File: config.mk
export PLATFORM = ihp-sg13g2
export DESIGN_NAME = ft_tx_arbiter
export DESIGN_NICKNAME = d
export VERILOG_FILES = /design/src/rtl/ft_tx_arbiter.sv
export SDC_FILE = /design/constraint.sdc
export NUM_CORES = 1
export LEC_CHECK = 0
export ABC_AREA = 1
export BUFFER_PORTS_ARGS = -buffer_cell sg13g2_buf_4
export CELL_PAD_IN_SITES_DETAIL_PLACEMENT = 0
export CELL_PAD_IN_SITES_GLOBAL_PLACEMENT = 1
export CORE_MARGIN = 20
export CORE_UTILIZATION = 33
export CTS_CLUSTER_DIAMETER = 100
export DETAILED_ROUTE_END_ITERATION = 7
export GPL_ROUTABILITY_DRIVEN = 0
export PLACE_DENSITY_LB_ADDON = 0.25
export SKIP_CTS_REPAIR_TIMING = 1
export SYNTH_ARGS = -nofsm -noshare
export SYNTH_HDL_FRONTEND = slang
export SYNTH_SLANG_ARGS = --single-unit
File: constraint.sdc
create_clock -name clk -period 1.5 [get_ports clk]
set_clock_uncertainty 0.1 [all_clocks]
set_input_delay 0.15 -clock clk [delete_from_list [all_inputs] [get_ports clk]]
set_output_delay 0.15 -clock clk [all_outputs]
set_load 0.02 [all_outputs]
File: src/rtl/ft_tx_arbiter.sv
// FT232H transmit arbiter: three byte requesters share the FT232H write path, plus send-immediate flush.
// Optional build macro FT_TX_ROUND_ROBIN_EN selects round-robin arbitration instead of fixed priority.
module ft_tx_arbiter #(
   parameter int unsigned FLUSH_IDLE = 16
) (
   input  logic       clk,
   input  logic       rst,
   input  logic       req0_valid,
   input  logic [7:0] req0_data,
   input  logic       req0_last,
   output logic       req0_ready,
   input  logic       req1_valid,
   input  logic [7:0] req1_data,
   input  logic       req1_last,
   output logic       req1_ready,
   input  logic       req2_valid,
   input  logic [7:0] req2_data,
   input  logic       req2_last,
   output logic       req2_ready,
   input  logic       rx_busy,
   input  logic       ft_txe_n,
   output logic [7:0] ft_data,
   output logic       ft_wr_n,
   output logic       ft_siwu_n,
   output logic [2:0] grant,
   output logic       tx_active
);

   localparam int unsigned NREQ  = 3;
   localparam int unsigned CNT_W = 8;

   localparam logic [0:0] ST_IDLE = 1'b0;
   localparam logic [0:0] ST_SEND = 1'b1;

   localparam logic [CNT_W-1:0] CNT_MAX   = '1;
   localparam logic [CNT_W-1:0] FLUSH_PRE = CNT_W'(FLUSH_IDLE - 1);

   logic [0:0]       state_q, state_d;
   logic [NREQ-1:0]  grant_q, grant_d;
   logic [CNT_W-1:0] idle_cnt_q, idle_cnt_d;
   logic             pend_q, pend_d;
   logic             siwu_n_q, siwu_n_d;

   logic [NREQ-1:0]  valid_v, last_v, ready_v, xfer_v, win;
   logic             xfer, xfer_last, flush;

   assign valid_v = {req2_valid, req1_valid, req0_valid};
   assign last_v  = {req2_last, req1_last, req0_last};

   // Ready is combinational so a byte can move every cycle the FIFO and bus allow.
   assign ready_v   = (state_q == ST_SEND) ? (grant_q & {NREQ{~ft_txe_n & ~rx_busy}}) : '0;
   assign xfer_v    = ready_v & valid_v;
   assign xfer      = |xfer_v;
   assign xfer_last = |(xfer_v & last_v);

   assign req0_ready = ready_v[0];
   assign req1_ready = ready_v[1];
   assign req2_ready = ready_v[2];
   assign ft_wr_n    = ~xfer;
   assign ft_siwu_n  = siwu_n_q;
   assign grant      = grant_q;
   assign tx_active  = (state_q == ST_SEND);

   // Bus data follows the owner; parked at zero when nobody owns the path.
   always_comb begin
      ft_data = 8'h00;
      if (grant_q[0])      ft_data = req0_data;
      else if (grant_q[1]) ft_data = req1_data;
      else if (grant_q[2]) ft_data = req2_data;
   end

`ifdef FT_TX_ROUND_ROBIN_EN
   logic [1:0] ptr_q, ptr_d;
   logic [2:0] rr_sum;
   logic [1:0] rr_idx;

   // First valid requester at or after the pointer, wrapping modulo 3.
   always_comb begin
      win    = '0;
      rr_sum = '0;
      rr_idx = '0;
      for (int unsigned i = 0; i < NREQ; i++) begin
         rr_sum = 3'(ptr_q) + 3'(i);
         if (rr_sum >= 3'd3) rr_sum = rr_sum - 3'd3;
         rr_idx = 2'(rr_sum);
         if ((win == '0) && valid_v[rr_idx]) win[rr_idx] = 1'b1;
      end
   end

   always_comb begin
      ptr_d = ptr_q;
      if ((state_q == ST_SEND) && xfer_last) begin
         case (grant_q)
            3'b001:  ptr_d = 2'd1;
            3'b010:  ptr_d = 2'd2;
            3'b100:  ptr_d = 2'd0;
            default: ptr_d = ptr_q;
         endcase
      end
   end

   always_ff @(posedge clk) begin
      if (rst) ptr_q <= '0;
      else     ptr_q <= ptr_d;
   end
`else
   always_comb begin
      win = '0;
      if (valid_v[0])      win = 3'b001;
      else if (valid_v[1]) win = 3'b010;
      else if (valid_v[2]) win = 3'b100;
   end
`endif

   // Next state: grant is taken in IDLE, released on the last-byte transfer.
   always_comb begin
      state_d = state_q;
      grant_d = grant_q;
      case (state_q)
         ST_IDLE: begin
            if (!rx_busy && (valid_v != '0)) begin
               state_d = ST_SEND;
               grant_d = win;
            end
         end
         ST_SEND: begin
            if (xfer_last) begin
               state_d = ST_IDLE;
               grant_d = '0;
            end
         end
      endcase
   end

   // Flush: pulse once the line has been quiet FLUSH_IDLE cycles after sending data.
   always_comb begin
      flush      = pend_q & ~xfer & (idle_cnt_q == FLUSH_PRE);
      idle_cnt_d = idle_cnt_q;
      if (xfer)                     idle_cnt_d = '0;
      else if (idle_cnt_q != CNT_MAX) idle_cnt_d = idle_cnt_q + CNT_W'(1);
      pend_d   = xfer | (pend_q & ~flush);
      siwu_n_d = ~flush;
   end

   always_ff @(posedge clk) begin
      if (rst) begin
         state_q    <= ST_IDLE;
         grant_q    <= '0;
         idle_cnt_q <= '0;
         pend_q     <= 1'b0;
         siwu_n_q   <= 1'b1;
      end else begin
         state_q    <= state_d;
         grant_q    <= grant_d;
         idle_cnt_q <= idle_cnt_d;
         pend_q     <= pend_d;
         siwu_n_q   <= siwu_n_d;
      end
   end

endmodule

==> metrics <==
H-Tree Depth 1; vias in the first global route 958; Net count, final 213; Yosys top cell by area dfrbpq_1; most frequent cell after synthesis nand2_1; Highest Clock Rate 787 MHz; DRT iter0 DRCs 43; Switch Pwr 0.132 mW; post-route setup TNS 0 ns; Starting Density 35.3%; post-synthesis simple-gate area fraction 26.1%; antenna violations before repair 0; WP data arrival 1.02 ns; post-synthesis sequential area ratio 44.4%; fin util 54.7%; routed wl Metal4 23 um; main combinational cell family by area after synthesis simple AND/OR/NAND/NOR gates; clock root cell buf_2; Setup Crit Path Kind reg -> out; port bufs 50; Die Width 108 um; crit path capture ft_wr_n; Synth Flop Type dfrbpq_1; vias per cell 5.06; VDD IR max 2.39 mV; crit-path cells inv_1, nor3_2, nand3_1, nand3_1, inv_1, buf_4; Tapcells 0; commonest cells in the netlist nand2_1 (17), dfrbpq_1 (14), a21oi_1 (13); drt pass-1 iters 4; Worst setup startpoint tx_active$_SDFF_PP0_; Clock Pin Slew Worst Setup and Hold Paths 0.07 ns; Rows 17; fraction of layout cells with a size suffix above 1 34.5%; Pint 0.625 mW; max incr delay on CP 0.22 ns; Hold Fails Final Rpt 0; Total Power 0.757 mW; WHS 0.0173 ns; max-cap viol count 0; worst r2r src idle_cnt_q[0]$_SDFFE_PP0P_; clock network fraction of total power 14.4%; startpoint types flop; Mapped Cells 111; Tmin final 1.27 ns; syn avg cell area 13.9 sq um; Yosys cell types 21; CTS Buffer Depth 2; Area growth syn-to-layout 55.0%; post-synthesis mux area share 0%; Slowest cell on crit path dfrbpq_1; die area 11,800 sq um; max-fanout violation count 0; Slew Limit Fails 0; CP Depth 6; Worst Path Buf+Inv 3; Gate power share 17.1%; area fraction in compound gates after synthesis 19.4%; grt total ovfl 0; CTS buffer count 3; Filler Cell Count 250; CTS tree done; post-DP HPWL 3.43 mm; synth warn 1; number of diodes 0; largest net degree at the start of global routing 9; GRT Util Overall 4.81%; Yosys reg bits 14; Die Y 108 um; # clock sinks 14; first-pass GRT wire length 6.41 mm; Pleak 140 nW; outcome completed; WL final 3.89 mm; CP Capture Type output port; synth top area cells dfrbpq_1 (44%), nand2_1 (8.0%), a21oi_1 (7.6%); Slew HR 91.1%; CP Max Fanout 6; Metal3 wire length 1.82 mm; drt drc 0; Register-to-Register Path Depth 8; R2R setup slack 0.26 ns; final period utilization 84.7%; Antenna Violating Nets Remaining 0; Top Ports 51; WL Metal2 2.05 mm; Min-Delay Path Class in -> reg; detailed-route via count 896; Post-Syn Area 1550 sq um; WL/cell 22.0 um; Seq pwr share 68.4%; Setup violations, final 0; Worst Tran Pin Value 0.223 ns; Pwr Density 316 nW/um^2; Sw Share 17.4%; required time worst endpoint 1.25 ns; R2R Path End idle_cnt_q[4]$_SDFFE_PP0P_; crit-path leading delay family simple AND/OR/NAND/NOR gates; xor-xnor portion of the synthesized cell area 4.70%; post-synth top area share 44.4%; worst-skew pair later-pin latency 0.17 ns; Core Area 4380 sq um; RSZ-0062 raised after global routing false
[worst reg2reg max path: cells and delay by family, from the launching register on]
kind / cells / stage delay [ns]
and+or+nand+nor: 6 / 0.62
AOI/OAI and AO/OA: 1 / 0.12
DFF: 1 / 0.24
buffers and inverters: 1 / 0.04
[cells in the final DEF (no fill, tap or decap)]
| master | instances |
|---|---|
| a21o_1 | 1 |
| a21oi_1 | 13 |
| a22oi_1 | 8 |
| and2_1 | 3 |
| buf_1 | 3 |
| buf_2 | 3 |
| buf_4 | 50 |
| dfrbpq_1 | 14 |
| inv_1 | 9 |
| inv_2 | 1 |
| nand2_1 | 17 |
| nand2_2 | 2 |
| nand2b_1 | 1 |
| nand3_1 | 6 |
| nand3b_1 | 1 |
| nand4_1 | 1 |
| nor2_1 | 8 |
| nor2_2 | 3 |
| nor2b_1 | 3 |
| nor2b_2 | 1 |
| nor3_2 | 1 |
| o21ai_1 | 9 |
| tiehi | 14 |
| xnor2_1 | 5 |
[power groups by stage]
stage          clock network, mW  registers (mW)  logic, mW
6_report                   0.109           0.518      0.130
5_1_grt                    0.131           0.517      0.141
4_1_cts                    0.119           0.517      0.130
3_5_place_dp                   0           0.529      0.129
3_3_place_gp                   0           0.528      0.127
2_1_floorplan                  0           0.528     0.0477
[per-stage QoR]
| stage | worst slack (ns) | cells | cell area, sq um |
|---|---|---|---|
| 6_report | 0.230 | 177 | 2400 |
| 3_5_place_dp | 0.289 | 174 | 2370 |
| 3_3_place_gp | 0.337 | 174 | 2370 |
| 4_1_cts | 0.0892 | 177 | 2390 |
| 2_1_floorplan | 0.425 | 124 | 1640 |
| 5_1_grt | 0.0825 | 177 | 2400 |
[registers in the layout, summed over array words and instances (netlist names)]
signal      cells
tx_active       1
idle_cnt_q      8
ft_siwu_n       1
pend_q          1
grant           3
[cells by family (layout without fill, tap and decap cells)]
group | after synthesis | after routing
and+or+nand+nor | 47 | 47
AOI/OAI and AO/OA | 31 | 31
DFF | 14 | 14
buffers and inverters | 13 | 66
xor gates and xnor gates | 5 | 5
other | 1 | 14
[routing by layer]
layer | vias to the layer above | share of wire (%) | global-route usage, %
Metal1 | 504 | - | -
Metal2 | 386 | 53 | 12.3
Metal3 | 6 | 47 | 7.59
Metal4 | 0 | 0.59 | 0
Metal5 | - | 0 | 0
[layout make-up]
class,instances,area (sq um),share of cell area [%]
Timing Repair Buffer,53,748,31.2
Inverter,10,56.2,2.35
Tie cell,14,102,4.24
Clock buffer,3,27.2,1.14
Sequential cell,14,686,28.6
Multi-Input combinational cell,83,778,32.5
[how the worst min path moves through the flow]
stage,endpoint,start,slack [ns],cells after the start
floorplan,grant[0]$_SDFFE_PP0P_,rst,0.10,1
global placement,pend_q$_SDFF_PP0_,pend_q$_SDFF_PP0_,0.19,2
detailed placement,pend_q$_SDFF_PP0_,pend_q$_SDFF_PP0_,0.20,2
CTS,grant[2]$_SDFFE_PP0P_,rst,0.009,2
global route,grant[2]$_SDFFE_PP0P_,rst,0.002,2
finish,grant[2]$_SDFFE_PP0P_,rst,0.02,2
No activity file was read; power rests on OpenSTA's default activity.
